<file path="src/rtl/serial_adder.sv">
// Bit-serial ripple adder: one full-add per clock, LSB first, single registered carry.
// Optional SERIAL_ADDER_OVF_EN adds a registered two's-complement overflow output.
module serial_adder #(
  parameter int WIDTH = 8
) (
  input  logic             clk,
  input  logic             rst,
  input  logic             start,
  input  logic [WIDTH-1:0] A,
  input  logic [WIDTH-1:0] B,
  input  logic             Ci,
  output logic [WIDTH-1:0] S,
  output logic             Co,
  output logic             busy,
  output logic             done
`ifdef SERIAL_ADDER_OVF_EN
  ,
  output logic             ovf
`endif
);

  localparam int CW = $clog2(WIDTH);

  typedef enum logic [1:0] {
    IDLE,
    RUN,
    DONE
  } stateE;

  stateE          stateQ;
  stateE          stateNext;
  logic [WIDTH-1:0] ra;
  logic [WIDTH-1:0] rb;
  logic           c;
  logic [CW-1:0]  bitCnt;
  logic           lastBit;
  logic [1:0]     addBit;

  // Returns {carry, sum} of a one-bit full add.
  function automatic logic [1:0] fullAdd(input logic x, input logic y, input logic cin);
    logic s;
    logic co;
    s  = x ^ y ^ cin;
    co = (x & y) | (cin & (x ^ y));
    return {co, s};
  endfunction

  assign addBit  = fullAdd(ra[0], rb[0], c);
  assign lastBit = (bitCnt == CW'(WIDTH - 1));

  always_comb begin
    stateNext = stateQ;
    case (stateQ)
      IDLE:    if (start) stateNext = RUN;
      RUN:     if (lastBit) stateNext = DONE;
      DONE:    stateNext = IDLE;
      default: stateNext = IDLE;
    endcase
  end

  always_ff @(posedge clk) begin
    if (rst) begin
      stateQ <= IDLE;
      bitCnt <= '0;
      c      <= 1'b0;
      S      <= '0;
    end else begin
      stateQ <= stateNext;
      case (stateQ)
        IDLE: begin
          if (start) begin
            ra     <= A;
            rb     <= B;
            c      <= Ci;
            bitCnt <= '0;
            S      <= '0;
          end
        end
        RUN: begin
          S      <= {addBit[0], S[WIDTH-1:1]};
          ra     <= ra >> 1;
          rb     <= rb >> 1;
          c      <= addBit[1];
          bitCnt <= bitCnt + 1'b1;
        end
        default: ;
      endcase
    end
  end

`ifdef SERIAL_ADDER_OVF_EN
  // On the final bit, c is the carry into the MSB and addBit[1] the carry out.
  always_ff @(posedge clk) begin
    if (rst) begin
      ovf <= 1'b0;
    end else if (stateQ == IDLE && start) begin
      ovf <= 1'b0;
    end else if (stateQ == RUN && lastBit) begin
      ovf <= c ^ addBit[1];
    end
  end
`endif

  assign Co   = c;
  assign busy = (stateQ != IDLE);
  assign done = (stateQ == DONE);

endmodule
</file>
<file path="config.mk">
export PLATFORM = ihp-sg13g2
export DESIGN_NAME = serial_adder
export DESIGN_NICKNAME = d
export VERILOG_FILES = /design/src/rtl/serial_adder.sv
export SDC_FILE = /design/constraint.sdc
export NUM_CORES = 1
export LEC_CHECK = 0
export BUFFER_PORTS_ARGS = -buffer_cell sg13g2_buf_2
export CELL_PAD_IN_SITES_DETAIL_PLACEMENT = 0
export CELL_PAD_IN_SITES_GLOBAL_PLACEMENT = 2
export CORE_UTILIZATION = 33
export CTS_BUF_LIST = sg13g2_buf_16
export DETAILED_ROUTE_END_ITERATION = 12
export PLACE_DENSITY_LB_ADDON = 0.08
export RECOVER_POWER = 25
export SKIP_LAST_GASP = 1
export SLEW_MARGIN = 20
export SYNTH_ARGS = -nofsm -noshare
export SYNTH_HDL_FRONTEND = slang
export SYNTH_SLANG_ARGS = --single-unit
</file>
<file path="constraint.sdc">
create_clock -name clk -period 1.2 [get_ports clk]
set_input_delay 0.12 -clock clk [delete_from_list [all_inputs] [get_ports clk]]
set_output_delay 0.12 -clock clk [all_outputs]
set_load 0.05 [all_outputs]
</file>
<file path="ihp-sg13g2_excerpts/config.mk">
# From ihp-sg13g2/config.mk (excerpt)
# A value set with ?= is a default, which the design's own settings replace.
export DONT_USE_CELLS += \
sg13g2_lgcp_1 \
sg13g2_sighold \
sg13g2_slgcp_1 \
sg13g2_dfrbp_2
export MIN_ROUTING_LAYER    ?= Metal2
export MAX_ROUTING_LAYER    ?= Metal5
</file>
<file path="ihp-sg13g2_excerpts/tech.lef">
# From ihp-sg13g2/lef/sg13g2_tech.lef (excerpt)
LAYER Metal2
  TYPE ROUTING ;
  DIRECTION VERTICAL ;
  PITCH 0.48 ;
  WIDTH 0.20 ;
END Metal2
LAYER Metal3
  TYPE ROUTING ;
  DIRECTION HORIZONTAL ;
  PITCH 0.42 ;
  WIDTH 0.20 ;
END Metal3
LAYER Metal4
  TYPE ROUTING ;
  DIRECTION VERTICAL ;
  PITCH 0.48 ;
  WIDTH 0.20 ;
END Metal4
LAYER Metal5
  TYPE ROUTING ;
  DIRECTION HORIZONTAL ;
  PITCH 0.42 ;
  WIDTH 0.20 ;
END Metal5
# From ihp-sg13g2/lef/sg13g2_stdcell.lef (excerpt)
SITE CoreSite
  CLASS CORE ;
  SIZE 0.48 BY 3.78 ;
END CoreSite
</file>
<file path="ihp-sg13g2_excerpts/setRC.tcl">
# From ihp-sg13g2/setRC.tcl (excerpt)
# kohm/um and pF/um, for estimates until the routed wires are extracted.
set_layer_rc -layer Metal2 -resistance 2.53519E-03 -capacitance 1.69121E-04
set_layer_rc -layer Metal3 -resistance 1.54329E-03 -capacitance 1.82832E-04
set_layer_rc -layer Metal4 -resistance 6.31424E-04 -capacitance 1.66454E-04
set_layer_rc -layer Metal5 -resistance 6.84051E-04 -capacitance 8.57431E-05
set_wire_rc -signal -resistance 2.07259E-03 -capacitance 1.73072E-04
set_wire_rc -clock -resistance 2.48603E-03 -capacitance 1.44812E-04
</file>
<file path="ihp-sg13g2_excerpts/cells.lib">
/* An excerpt, not the whole library; the values are those that the flow read. It holds, for a
   selection of cell families, the type with the most instances after synthesis of the first run.
   Some cells of the worst setup path after layout of the first run are included. Delay tables are
   given for some arcs of that path, cut to the rows and columns near its slews and loads. The other
   tables are samples, cut to their first index points. Other cells, attributes and tables are
   omitted. */
/* ihp-sg13g2/lib/sg13g2_stdcell_typ_1p20V_25C.lib */
library (sg13g2_stdcell_typ_1p20V_25C) {
  delay_model : table_lookup;
  capacitive_load_unit (1,pf);
  leakage_power_unit : "1pW";
  time_unit : "1ns";
  voltage_unit : "1V";
  input_threshold_pct_fall : 50;
  input_threshold_pct_rise : 50;
  nom_temperature : 25;
  nom_voltage : 1.2;
  output_threshold_pct_fall : 50;
  output_threshold_pct_rise : 50;
  slew_lower_threshold_pct_fall : 20;
  slew_lower_threshold_pct_rise : 20;
  slew_upper_threshold_pct_fall : 80;
  slew_upper_threshold_pct_rise : 80;
  operating_conditions (sg13g2_stdcell_typ_1p20V_25C) {
    process : 1;
    temperature : 25;
    voltage : 1.2;
  }
  power_lut_template (POWER_7x7ds1) {
    variable_1 : input_transition_time;
    variable_2 : total_output_net_capacitance;
  }
  lu_table_template (TIMING_DELAY_7x7ds1) {
    variable_1 : input_net_transition;
    variable_2 : total_output_net_capacitance;
  }
  power_lut_template (passive_POWER_7x1ds1) {
    variable_1 : input_transition_time;
  }
  cell (sg13g2_a21oi_1) {
    area : 9.072;
    cell_leakage_power : 114.477;
    pin (Y) {
      direction : "output";
      function : "!((A1*A2)+B1)";
    }
    pin (A1) {
      direction : "input";
      capacitance : 0.00301392;
    }
    pin (A2) {
      direction : "input";
      capacitance : 0.00304949;
    }
    pin (B1) {
      direction : "input";
      capacitance : 0.00287829;
    }
  }
  cell (sg13g2_buf_1) {
    area : 7.2576;
    pin (X) {
      direction : "output";
      function : "A";
      timing () {
        related_pin : "A";
        timing_sense : positive_unate;
        timing_type : combinational;
        cell_rise (TIMING_DELAY_7x7ds1) {
          index_1 ("0.0966, 0.174, 0.3294");
          index_2 ("0.0234, 0.039");
          values ( \
            "0.149228, 0.192875", \
            "0.170779, 0.214343", \
            "0.202704, 0.246186" \
          );
        }
      }
    }
    pin (A) {
      direction : "input";
      capacitance : 0.00226339;
    }
  }
  cell (sg13g2_buf_2) {
    area : 9.072;
    pin (X) {
      direction : "output";
      function : "A";
      timing () {
        related_pin : "A";
        timing_sense : positive_unate;
        timing_type : combinational;
        cell_rise (TIMING_DELAY_7x7ds1) {
          index_1 ("0.0186, 0.0966");
          index_2 ("0.0468, 0.078");
          values ( \
            "0.126202, 0.169967", \
            "0.164723, 0.20844" \
          );
        }
      }
    }
    pin (A) {
      direction : "input";
      capacitance : 0.00261926;
    }
  }
  cell (sg13g2_dfrbpq_1) {
    area : 48.9888;
    cell_leakage_power : 510.516;
    pin (Q) {
      direction : "output";
      function : "IQ";
      timing () {
        related_pin : "CLK";
        timing_sense : non_unate;
        timing_type : rising_edge;
        cell_rise (TIMING_DELAY_7x7ds1) {
          index_1 ("0.0186, 0.0966");
          index_2 ("0.0234, 0.039");
          values ( \
            "0.221556, 0.264872", \
            "0.259702, 0.303134" \
          );
        }
      }
    }
    pin (CLK) {
      direction : "input";
      capacitance : 0.00276968;
      internal_power () {
        rise_power (passive_POWER_7x1ds1) {
          index_1 ("0.0186, 0.0966, 0.174");
          values ( \
            "0.0110468, 0.0106605, 0.0106869" \
          );
        }
      }
    }
    pin (D) {
      direction : "input";
      capacitance : 0.00141962;
    }
    pin (RESET_B) {
      direction : "input";
      capacitance : 0.00508666;
    }
    ff (IQ,IQN) {
      clear : "RESET_B'";
      clocked_on : "CLK";
      next_state : "D";
    }
  }
  cell (sg13g2_mux2_1) {
    area : 18.144;
    cell_leakage_power : 246.339;
    pin (X) {
      direction : "output";
      function : "(!S*A0)+(S*A1)";
      internal_power () {
        related_pin : "S";
        rise_power (POWER_7x7ds1) {
          index_1 ("0.0186, 0.0966");
          index_2 ("0.001, 0.0234, 0.039");
          values ( \
            "0.00907677, 0.00945737, 0.00948487", \
            "0.00898543, 0.00934673, 0.00940513" \
          );
        }
      }
    }
    pin (A0) {
      direction : "input";
      capacitance : 0.00278055;
    }
    pin (A1) {
      direction : "input";
      capacitance : 0.00288461;
    }
    pin (S) {
      direction : "input";
      capacitance : 0.00505031;
    }
  }
  cell (sg13g2_nand2_1) {
    area : 7.2576;
    cell_leakage_power : 81.2456;
    pin (Y) {
      direction : "output";
      function : "!(A*B)";
    }
    pin (A) {
      direction : "input";
      capacitance : 0.00288593;
    }
    pin (B) {
      direction : "input";
      capacitance : 0.00297812;
    }
  }
  cell (sg13g2_nor2b_1) {
    area : 9.072;
    pin (Y) {
      direction : "output";
      function : "!(A+!B_N)";
      timing () {
        related_pin : "B_N";
        timing_sense : positive_unate;
        timing_type : combinational;
        cell_rise (TIMING_DELAY_7x7ds1) {
          index_1 ("0.0966, 0.174");
          index_2 ("0.001, 0.0234");
          values ( \
            "0.105429, 0.236985", \
            "0.126989, 0.258726" \
          );
        }
      }
    }
    pin (A) {
      direction : "input";
      capacitance : 0.00292348;
    }
    pin (B_N) {
      direction : "input";
      capacitance : 0.00226593;
    }
  }
  cell (sg13g2_o21ai_1) {
    area : 9.072;
    cell_leakage_power : 126.64;
    pin (Y) {
      direction : "output";
      function : "!((A1+A2)*B1)";
    }
    pin (A1) {
      direction : "input";
      capacitance : 0.00337155;
    }
    pin (A2) {
      direction : "input";
      capacitance : 0.0033406;
    }
    pin (B1) {
      direction : "input";
      capacitance : 0.00320963;
    }
  }
}
</file>
======== The excerpt's cells in the synthesized netlist of the first run ========
cells by type
  cell                           number  total area (µm²)
  mux2_1                         31      562.5
  dfrbpq_1                       30      1469.7
  o21ai_1                        13      117.9
  a21oi_1                        9       81.6
  nand2_1                        9       65.3
  nor2b_1                        5       45.4
  buf_2                          3       27.2
  buf_1                          3       21.8
  types not in the excerpt (19)  32      348.3
  total                          135     2739.7

======== Slew, load and delay along the final worst setup path of the first run ========
Extracted parasitics: loads include the wires, and delays are computed at the effective capacitance, not at the whole load.
launch
  kind .................................... register -> output
  launch clock arrival .................... 0.1600 ns
arcs
  cell      pins      edges         wire delay to the input (ns)  input transition (ns)  load capacitance (pF)  arc delay (ns)
  dfrbpq_1  CLK to Q  rise to rise  0.0000                        0.0211                 0.0382                 0.2638
  buf_1     A to X    rise to rise  0.0002                        0.1600                 0.0297                 0.1842
  nor2b_1   B_N to Y  rise to rise  0.0003                        0.1272                 0.0060                 0.1430
  buf_2     A to X    rise to rise  0.0001                        0.0794                 0.0533                 0.1648
at the end point
  arrival time ............................ 0.9172 ns
  required time ........................... 1.0800 ns
  path slack .............................. 0.1628 ns

==> results of run 1 <==
[flip-flops by register name, indices dropped and copies added (netlist names)]
signal / cells
bitCnt: 3
rb: 8
stateQ: 2
Co: 1
ra: 8
S: 8
[cell families (layout without fill, tap and decap cells)]
kind of cell	count (synthesis)	count (layout)	synth area share [%]
and+or+nand+nor	33	33	10.99
AOI/OAI and AO/OA	25	25	8.674
other	1	30	0.2649
xor gates and xnor gates	2	2	1.060
DFF	30	30	53.64
buffers and inverters	13	57	4.835
muxes	31	31	20.53
[cells in the mapped netlist (2+ instances only)]
master    instances  area (um2)
nand2_1           9       65.32
buf_1             3       21.77
nor2b_1           5       45.36
o21ai_1          13       117.9
buf_8             2       47.17
nand2b_1          4       36.29
buf_2             3       27.22
a21oi_1           9       81.65
and2_1            4       36.29
inv_1             4       21.77
xnor2_1           2       29.03
dfrbpq_1         30        1470
mux2_1           31       562.5
nand4_1           2       21.77
nor2_1            2       14.52
[power breakdown]
| group | internal [mW] | total, mW | switching [mW] |
|---|---|---|---|
| clock network | 1.09 | 1.47 | 0.375 |
| logic | 0.154 | 0.268 | 0.114 |
| registers | 1.52 | 1.58 | 0.0541 |
[critical path, stage by stage, from the launching register on]
cell and delay [ns]:
dfrbpq_1 0.26, buf_1 0.18, nor2b_1 0.14, buf_2 0.16
[per-stage QoR]
stage	util, %	hold slack, ns	instances
final	45.71	0.2188	208
after CTS	45.94	0.2079	208
after floorplan	-	0.2879	164
after global routing	45.71	0.2254	208
after global placement	40.63	0.2953	197
after detailed placement	40.63	0.3018	197
[cell type report]
cell class / count / area [um2] / share of cell area [%]
Sequential cell: 30 / 1470 / 40.76
Tie cell: 30 / 217.7 / 6.039
Clock buffer: 9 / 408.2 / 11.32
Inverter: 4 / 21.77 / 0.6039
Multi-Input combinational cell: 91 / 1130 / 31.35
Timing Repair Buffer: 42 / 346.6 / 9.612
Clock inverter: 2 / 10.89 / 0.3020
[worst max path at each step]
stage	cells after the start	to	start
2_1_floorplan	5	rb[0]$_DFFE_PP_	stateQ[0]$_SDFFE_PP0P_
3_3_place_gp	4	ra[2]$_DFFE_PP_	stateQ[0]$_SDFFE_PP0P_
3_5_place_dp	4	ra[5]$_DFFE_PP_	stateQ[0]$_SDFFE_PP0P_
4_1_cts	3	done	stateQ[1]$_SDFFE_PP0P_
5_1_grt	3	done	stateQ[1]$_SDFFE_PP0P_
6_report	3	done	stateQ[1]$_SDFFE_PP0P_
[layer usage]
layer	wire [um]	part of all wire (%)	track usage [%]	vias to the layer above
Metal5	0	0	0	-
Metal3	2114	46	7.500	6
Metal4	24	0.53	0	0
Metal1	-	-	-	609
Metal2	2418	53	9.728	456
==> impl_metrics.csv, run 1 <==
group,metric,value,unit
clock_network,clk_pin_slew_worst_paths,0.02,ns
sta,final.setup_skew,0.004324,ns
sta,worst_pin_slew,0.2420,ns
setup_path,crit_type,"flip-flop to primary output",
setup_path,crit_path_end_kind,"primary output",
finish,finalNetCount,228,
clock_network,clock_path_buffers,2,
synth,ys_warn_count,1,
route,via_per_inst,5.149,
die,die-area,15910,um2
setup_path,cp.required,1.08,ns
setup_path,cp_max_fo,8,
sta,setup_viol,0,
min_path,hp-start,"A[7]",
placed_design,post-place-ws,0.1852,ns
min_path,hold_depth,3,
clock_network,cts_resized,0,
finish,syn_to_final_growth,31.59,%
synth,ys_types,27,
setup_path,r2r_end,"ra[4]$_DFFE_PP_",
clock_network,ctsHtreeMaxLevel,3,
global_routing,grt_pass1_vias,1157,
setup_path,crit_path_start_kind,"flip-flop",
setup_path,reg2regPathDepth,4,
clock_network,numCtsBuffers,9,
clock_network,clk_latency,0.16,ns
global_routing,grt_pass1_wl,6991,um
sta,drv_fanout,0,
synth,avgSynthCellArea,20.29,um2
global_routing,grt_usage,4.249,%
clock_network,postCtsSetupBuffers,0,
clock_network,cts_hold_buf,0,
sta,fin_crit,1.037,ns
die,io_pins,31,
finish,stdcell_area,3605,um2
power_and_ir_drop,pwr_density_cell,918.3,nW/um2
sta,period_share,86.43,%
route,ant_nets,0,
die,start_util,34.74,%
finish,antenna_cells,0,
die,die-width,126.1,um
sta,hold_viol_final,0,
setup_path,cp.arrival,0.92,ns
sta,rsz0062_at_grt,"false",
power_and_ir_drop,p_leak,291.6,nW
route,via_count,1071,
min_path,whs_endpoint,"ra[7]$_SDFFCE_PP0P_",
finish,mostFrequentLayoutCell,"mux2_1",
power_and_ir_drop,power,3.311,mW
sta,fmax,0.9641,GHz
clock_network,cts_tree,"done",
die,fp.dieH,126.1,um
power_and_ir_drop,ir_drop,5.764,mV
route,drt_first_pass_iters,4,
global_routing,grt_max_degree,9,
synth,yosysSeqAreaShare,53.64,%
die,nWellTaps,0,
route,detail_route.iter0.violations,32,
sta,worst_slack,0.1628,ns
job,max_cap_violations,0,
clock_network,cts.sinks,30,
placed_design,placed_area,3204,um2
die,rows,23,
placed_design,dp_hpwl,3514,um
route,post_drt_wl_per_cell,21.91,um
sta,finalSetupTns,0,ns
sta,slew_viol_final,0,
finish,fill_cells,474,
min_path,min_path_type,"input port to flip-flop",
run_status,outcome,"finished clean",
global_routing,antenna_found_initial,0,
placed_design,gp_congestion,0.4718,
synth,ys_seq_elements,30,
clock_network,cts_root_buffer,"buf_16",
route,remaining_drc_errors,0,
finish,drive_gt1_share,16.83,%
setup_path,reg2reg_from,"stateQ[0]$_SDFFE_PP0P_",
synth,synth-main-ff-cell,"dfrbpq_1",
synth,synth_area,2740,um2
placed_design,port_buffers,30,
synth,syn_inst,135,
finish,layout_common_cells,"31 x mux2_1, 30 x dfrbpq_1, 30 x tiehi, 23 x buf_2, 19 x buf_1",
setup_path,rrSetupSlack,0.18,ns
route,routed_wirelength,4557,um
sta,timing.slew.headroom,90.35,%
global_routing,grt_overflow,0,
die,fp.coreArea,7887,um2
Power figures use the tool's default switching activity.
==> run 2: changes to the inputs <==
==> constraint.sdc (replaced) <==
create_clock -name clk -period 1.2 [get_ports clk]
set_input_delay 0.12 -clock clk [delete_from_list [all_inputs] [get_ports clk]]
set_output_delay 0.12 -clock clk [all_outputs]
set_load 0.01 [all_outputs]
==> run 2 against run 1 <==
  * Wire length grew 1.3%
  * Sequential share of layout area is essentially flat
  * Non-clock buffer count is the same
  * Clock-buffer cell count is the same
  * Largest power group unchanged
==> impl_metrics.csv, run 2 (same netlist as run 1, synthesis figures left out) <==
group,metric,value,unit
run_status,outcome,"finished clean",
route,routed_wirelength,4614,um
placed_design,placed_area,3204,um2
sta,hold_viol_final,0,
clock_network,cts_tree,"done",
global_routing,antenna_found_initial,0,
finish,syn_to_final_growth,31.66,%
clock_network,clk_pin_slew_worst_paths,0.02,ns
route,detail_route.iter0.violations,40,
setup_path,cp.required,1.24,ns
min_path,whs_endpoint,"stateQ[0]$_SDFFE_PP0P_",
finish,layoutNonFillerInstCount,208,
route,drt_first_pass_iters,4,
finish,finalNetCount,228,
route,metal3_length,2142,um
route,remaining_drc_errors,0,
setup_path,reg2regPathDepth,4,
setup_path,cp_max_fo,6,
clock_network,cts_root_buffer,"buf_16",
setup_path,crit_path_end_kind,"flip-flop",
clock_network,ctsHtreeMaxLevel,3,
setup_path,crit_path_top_delay_cell,"dfrbpq_1",
finish,antenna_cells,0,
setup_path,cp-startpoint,"stateQ[0]$_SDFFE_PP0P_",
clock_network,clock_path_buffers,2,
die,rows,23,
min_path,hold_depth,3,
route,ant_nets,0,
clock_network,clk_latency,0.16,ns
clock_network,cts.sinks,30,
die,fp.coreArea,7887,um2
die,die-area,15910,um2
sta,fin_crit,1.005,ns
finish,drive_gt1_share,17.31,%
clock_network,postCtsSetupBuffers,0,
sta,timing.slew.headroom,91.51,%
global_routing,grt_overflow,0,
sta,worst_pin_slew,0.2129,ns
global_routing,grt_max_degree,9,
die,nWellTaps,0,
finish,stdcell_area,3607,um2
finish,mostFrequentLayoutCell,"mux2_1",
sta,finalSetupTns,0,ns
route,metal4_length,27,um
route,via_per_inst,5.245,
die,die-width,126.1,um
die,fp.dieH,126.1,um
clock_network,cts_hold_buf,0,
setup_path,crit_top_cell,"mux2_1",
placed_design,port_buffers,30,
min_path,min_path_type,"input port to flip-flop",
global_routing,grt_usage,4.288,%
setup_path,reg2reg_from,"stateQ[0]$_SDFFE_PP0P_",
route,via_count,1091,
power_and_ir_drop,p_leak,288.5,nW
sta,worst_slack,0.1946,ns
route,metal2Wirelength,2443,um
setup_path,crit_path_start_kind,"flip-flop",
placed_design,placed_cells,197,
sta,rsz0062_at_grt,"false",
setup_path,r2r_end,"ra[2]$_DFFE_PP_",
sta,period_share,83.79,%
placed_design,gp_congestion,0.4717,
sta,fmax,0.9946,GHz
sta,setup_viol,0,
job,max_cap_violations,0,
sta,drv_fanout,0,
clock_network,numCtsBuffers,9,
sta,slew_viol_final,0,
sta,final.setup_skew,0.003483,ns
setup_path,cp_cell_sequence,"nor2b_2 > buf_1 > mux2_1 > mux2_1",
route,post_drt_wl_per_cell,22.18,um
clock_network,cts_resized,0,
min_path,hp-start,"rst",
placed_design,dp_hpwl,3557,um
global_routing,grt_pass1_wl,7056,um
finish,fill_cells,490,
die,io_pins,31,
placed_design,post-place-ws,0.1860,ns
finish,layout_common_cells,"31 x mux2_1, 30 x dfrbpq_1, 30 x tiehi, 24 x buf_2, 18 x buf_1",
global_routing,grt_pass1_vias,1136,
power_and_ir_drop,ir_drop,4.278,mV
setup_path,cp.arrival,1.05,ns
finish,final_util,45.73,%
setup_path,rrSetupSlack,0.19,ns
setup_path,slowest_delay,0.21,ns
die,start_util,34.74,%
finish,top_regs,"S: 8 flops, ra: 8 flops, rb: 8 flops",
setup_path,crit_type,"flip-flop to flip-flop",
power_and_ir_drop,pwr_density_cell,910.1,nW/um2
## run 2: cell types whose count changed in the layout (fill, tap and decap cells not counted)
cell   before  now
buf_1      19   18
buf_2      23   24
## run 2: how the worst max path moves through the flow
stage,slack (ns),endpoint,depth (start not counted)
6_report,0.19,ra[2]$_DFFE_PP_,4
5_1_grt,0.12,ra[4]$_DFFE_PP_,4
4_1_cts,0.19,ra[5]$_DFFE_PP_,4
3_5_place_dp,0.19,ra[2]$_DFFE_PP_,4
3_3_place_gp,0.24,ra[2]$_DFFE_PP_,4
2_1_floorplan,0.22,rb[0]$_DFFE_PP_,5
## run 2: report_power, final
part | switching [mW] | internal [mW]
clock | 0.363 | 1.09
combinational | 0.0972 | 0.154
sequential | 0.0545 | 1.52
## run 2: stage by stage
| stage | hold slack, ns | total power, mW |
|---|---|---|
| after CTS | 0.2058 | 3.316 |
| after global routing | 0.2170 | 3.398 |
| after floorplan | 0.2879 | 1.769 |
| final | 0.2084 | 3.283 |
| after global placement | 0.2953 | 1.835 |
| after detailed placement | 0.3033 | 1.841 |
## run 2: metal layers
layer	track usage, %	part of all wire, %
Metal3	7.275	46
Metal4	0	0.59
Metal2	10.21	53
Metal5	0	0
## run 2: cell type report
cell class	count	area [um2]	share of cell area, %
Multi-Input combinational cell	91	1130	31.34
Inverter	4	21.77	0.6036
Clock inverter	2	10.89	0.3018
Clock buffer	9	408.2	11.32
Tie cell	30	217.7	6.036
Sequential cell	30	1470	40.74
Timing Repair Buffer	42	348.4	9.658
## run 2: worst max-delay path: cells and delay by family (launching register included)
family                 cells  cell delay [ns]
buffers and inverters      1             0.20
flip-flops                 1             0.21
multiplexers               2             0.32
AND/OR/NAND/NOR            1             0.16
==> run 3: changes to the inputs <==
Settings changed: ABC_AREA set to 1.
Clock period 1.2 ns to 1 ns, I/O delays scaled along.
==> run 3 against run 2 <==
  * Via count increased by 6.0%
  * Setup slack worse by 0.098 ns
  * Non-clock buffer count grew 5
  * Final cell count grew 13%
  * Sequential cell count is the same
  * Maximum frequency grew 11%
  * Clock skew is 0.0026 ns lower
  * Synthesized cell count is 16% higher
  * Clock power grew 20%
  * Sequential power up 15%
  * Critical endpoint unchanged
  * Largest cell class unchanged
  * Largest power group unchanged
  * Highest routed layer unchanged
==> impl_metrics.csv, run 3 <==
group,metric,value,unit
placed_design,gp_congestion,0.4699,
power_and_ir_drop,pwr_density_cell,1053,nW/um2
synth,avgSynthCellArea,17.25,um2
synth,synth_area_leaders,"dfrbpq_1 54%, a21oi_2 7.5%, nor2_2 6.0%, o21ai_1 5.7%, nand2b_1 4.0%",
clock_network,cts_root_buffer,"buf_16",
placed_design,post-place-ws,0.06730,ns
finish,multiInputGateArea,1038,um2
synth,synth-main-ff-cell,"dfrbpq_1",
sta,final.setup_skew,0.0008656,ns
clock_network,cts.sinks,30,
min_path,min_path_type,"input port to flip-flop",
synth,ys_seq_elements,30,
sta,finalSetupTns,0,ns
clock_network,cts_hold_buf,0,
global_routing,grt_usage,4.093,%
finish,syn_to_final_growth,35.70,%
route,via_count,1157,
die,fp.dieH,125.6,um
sta,hold_slack,0.1190,ns
die,io_pins,31,
setup_path,cp.required,1.04,ns
finish,finalNetCount,255,
finish,stdcell_area,3676,um2
route,via_per_inst,4.923,
global_routing,antenna_found_initial,0,
global_routing,grt_overflow,0,
run_status,outcome,"finished clean",
finish,layoutNonFillerInstCount,235,
synth,synth_area,2709,um2
synth,ys_warn_count,1,
die,die-width,125.6,um
sta,rsz0062_at_grt,"false",
synth,syn_inst,157,
finish,drive_gt1_share,29.36,%
power_and_ir_drop,comb_power_share,8.2,%
setup_path,cp_max_fo,6,
synth,synth_commonest_cells,"30 x dfrbpq_1, 17 x o21ai_1, 15 x nor2_2",
placed_design,placed_area,3273,um2
power_and_ir_drop,p_clk_share,45.0,%
job,max_cap_violations,0,
power_and_ir_drop,internal_power,3.216,mW
global_routing,grt_pass1_vias,1216,
setup_path,crit_path_start_kind,"flip-flop",
route,post_drt_wl_per_cell,18.40,um
power_and_ir_drop,p_leak,283.5,nW
finish,layout.area.seq,1470,um2
clock_network,ctsHtreeMaxLevel,3,
finish,fill_cells,476,
clock_network,clk_pin_slew_worst_paths,0.02,ns
power_and_ir_drop,p_switching,656.0,uW
sta,period_share,90.39,%
route,routed_wirelength,4324,um
die,start_util,34.53,%
sta,fin_crit,0.9039,ns
clock_network,postCtsSetupBuffers,0,
route,drt_first_pass_iters,4,
synth,synth_area_leader_cell,"dfrbpq_1",
setup_path,cp.arrival,0.94,ns
power_and_ir_drop,ir_drop,6.854,mV
synth,ys_types,20,
synth,yosysSeqAreaShare,54.26,%
die,nWellTaps,0,
sta,worst_slack,0.09613,ns
die,die-area,15780,um2
sta,drv_fanout,0,
finish,antenna_cells,0,
placed_design,dp_hpwl,3468,um
route,ant_nets,0,
sta,slew_viol_final,0,
synth,yosysMostFrequentCell,"dfrbpq_1",
sta,worst_pin_slew,0.1413,ns
global_routing,grt_max_degree,9,
synth,synth.top_cell.area_share,54.26,%
die,fp.coreArea,7845,um2
power_and_ir_drop,seq_power_share,46.8,%
setup_path,crit_path_end_kind,"flip-flop",
die,rows,23,
finish,top_regs,"S: 8 flops, ra: 8 flops, rb: 8 flops",
route,detail_route.iter0.violations,33,
sta,timing.slew.headroom,94.36,%
placed_design,port_buffers,30,
route,remaining_drc_errors,0,
finish,layout_common_cells,"30 x dfrbpq_1, 30 x tiehi, 23 x buf_2, 19 x buf_1, 17 x o21ai_1",
sta,setup_viol,0,
power_and_ir_drop,swShare,16.94,%
clock_network,numCtsBuffers,9,
global_routing,grt_pass1_wl,7020,um
clock_network,cts_tree,"done",
placed_design,placed_cells,224,
sta,hold_viol_final,0,
clock_network,clock_path_buffers,2,
clock_network,clk_latency,0.15,ns
setup_path,crit_type,"flip-flop to flip-flop",
sta,fmax,1.106,GHz
-- run 3: kinds of logic (layout without fill, tap and decap cells) --
logic type | count (synthesis) | count (layout) | share of synthesized area, %
and+or+nand+nor | 56 | 56 | 18.89
DFF | 30 | 30 | 54.26
buffers and inverters | 22 | 71 | 7.168
AOI/OAI and AO/OA | 48 | 48 | 19.41
other | 1 | 30 | 0.2679
-- run 3: final cells by class --
type	instances	area share, %
multi-input combinational	104	28.23
sequential	30	39.98
clock buffer	9	11.11
tie	30	5.923
clock inverter	2	0.2962
timing repair buffer	47	12.39
inverter	13	2.073
-- run 3: final timing paths --
check,startpoint,end,slack [ns],cells past startpoint
worst min-delay path,B[7],rb[7]$_SDFFCE_PP0P_,0.12,3
worst max register to register,stateQ[0]$_SDFFE_PP0P_,ra[2]$_DFFE_PP_,0.1,5
worst max-delay path,stateQ[0]$_SDFFE_PP0P_,ra[2]$_DFFE_PP_,0.1,5
worst min register to register,bitCnt[1]$_SDFFE_PP0P_,bitCnt[1]$_SDFFE_PP0P_,0.30,2
-- run 3: layer usage --
metal | wire length, um | GRT usage [%]
Metal2 | 2409 | 10.84
Metal3 | 1873 | 6.125
Metal4 | 41 | 0
Metal5 | 0 | 0
-- run 3: worst max-delay path: stages, from the launching register on --
cell and delay [ns]:
dfrbpq_1 0.21, nand2_2 0.12, buf_2 0.13, buf_1 0.11
o21ai_1 0.13, a21oi_2 0.08
-- run 3: through the flow --
step / utilization (%) / total power, mW
final: 46.85 / 3.872
after global routing: 46.85 / 4.017
after CTS: 47.06 / 3.913
after detailed placement: 41.72 / 2.144
after global placement: 41.72 / 2.133
after floorplan: - / 2.042
-- run 3: power groups by stage --
stage	Clock [mW]	Sequential [mW]	Combinational, mW
after floorplan	0	1.81	0.229
after global placement	0	1.82	0.312
after detailed placement	0	1.83	0.319
after CTS	1.78	1.82	0.321
after global routing	1.84	1.82	0.356
final	1.74	1.81	0.317
-- run 3: timing repair --
action	in CTS	in global routing
gates resized for setup	0	1
hold endpoints to repair	0	0
setup endpoints to repair	0	7
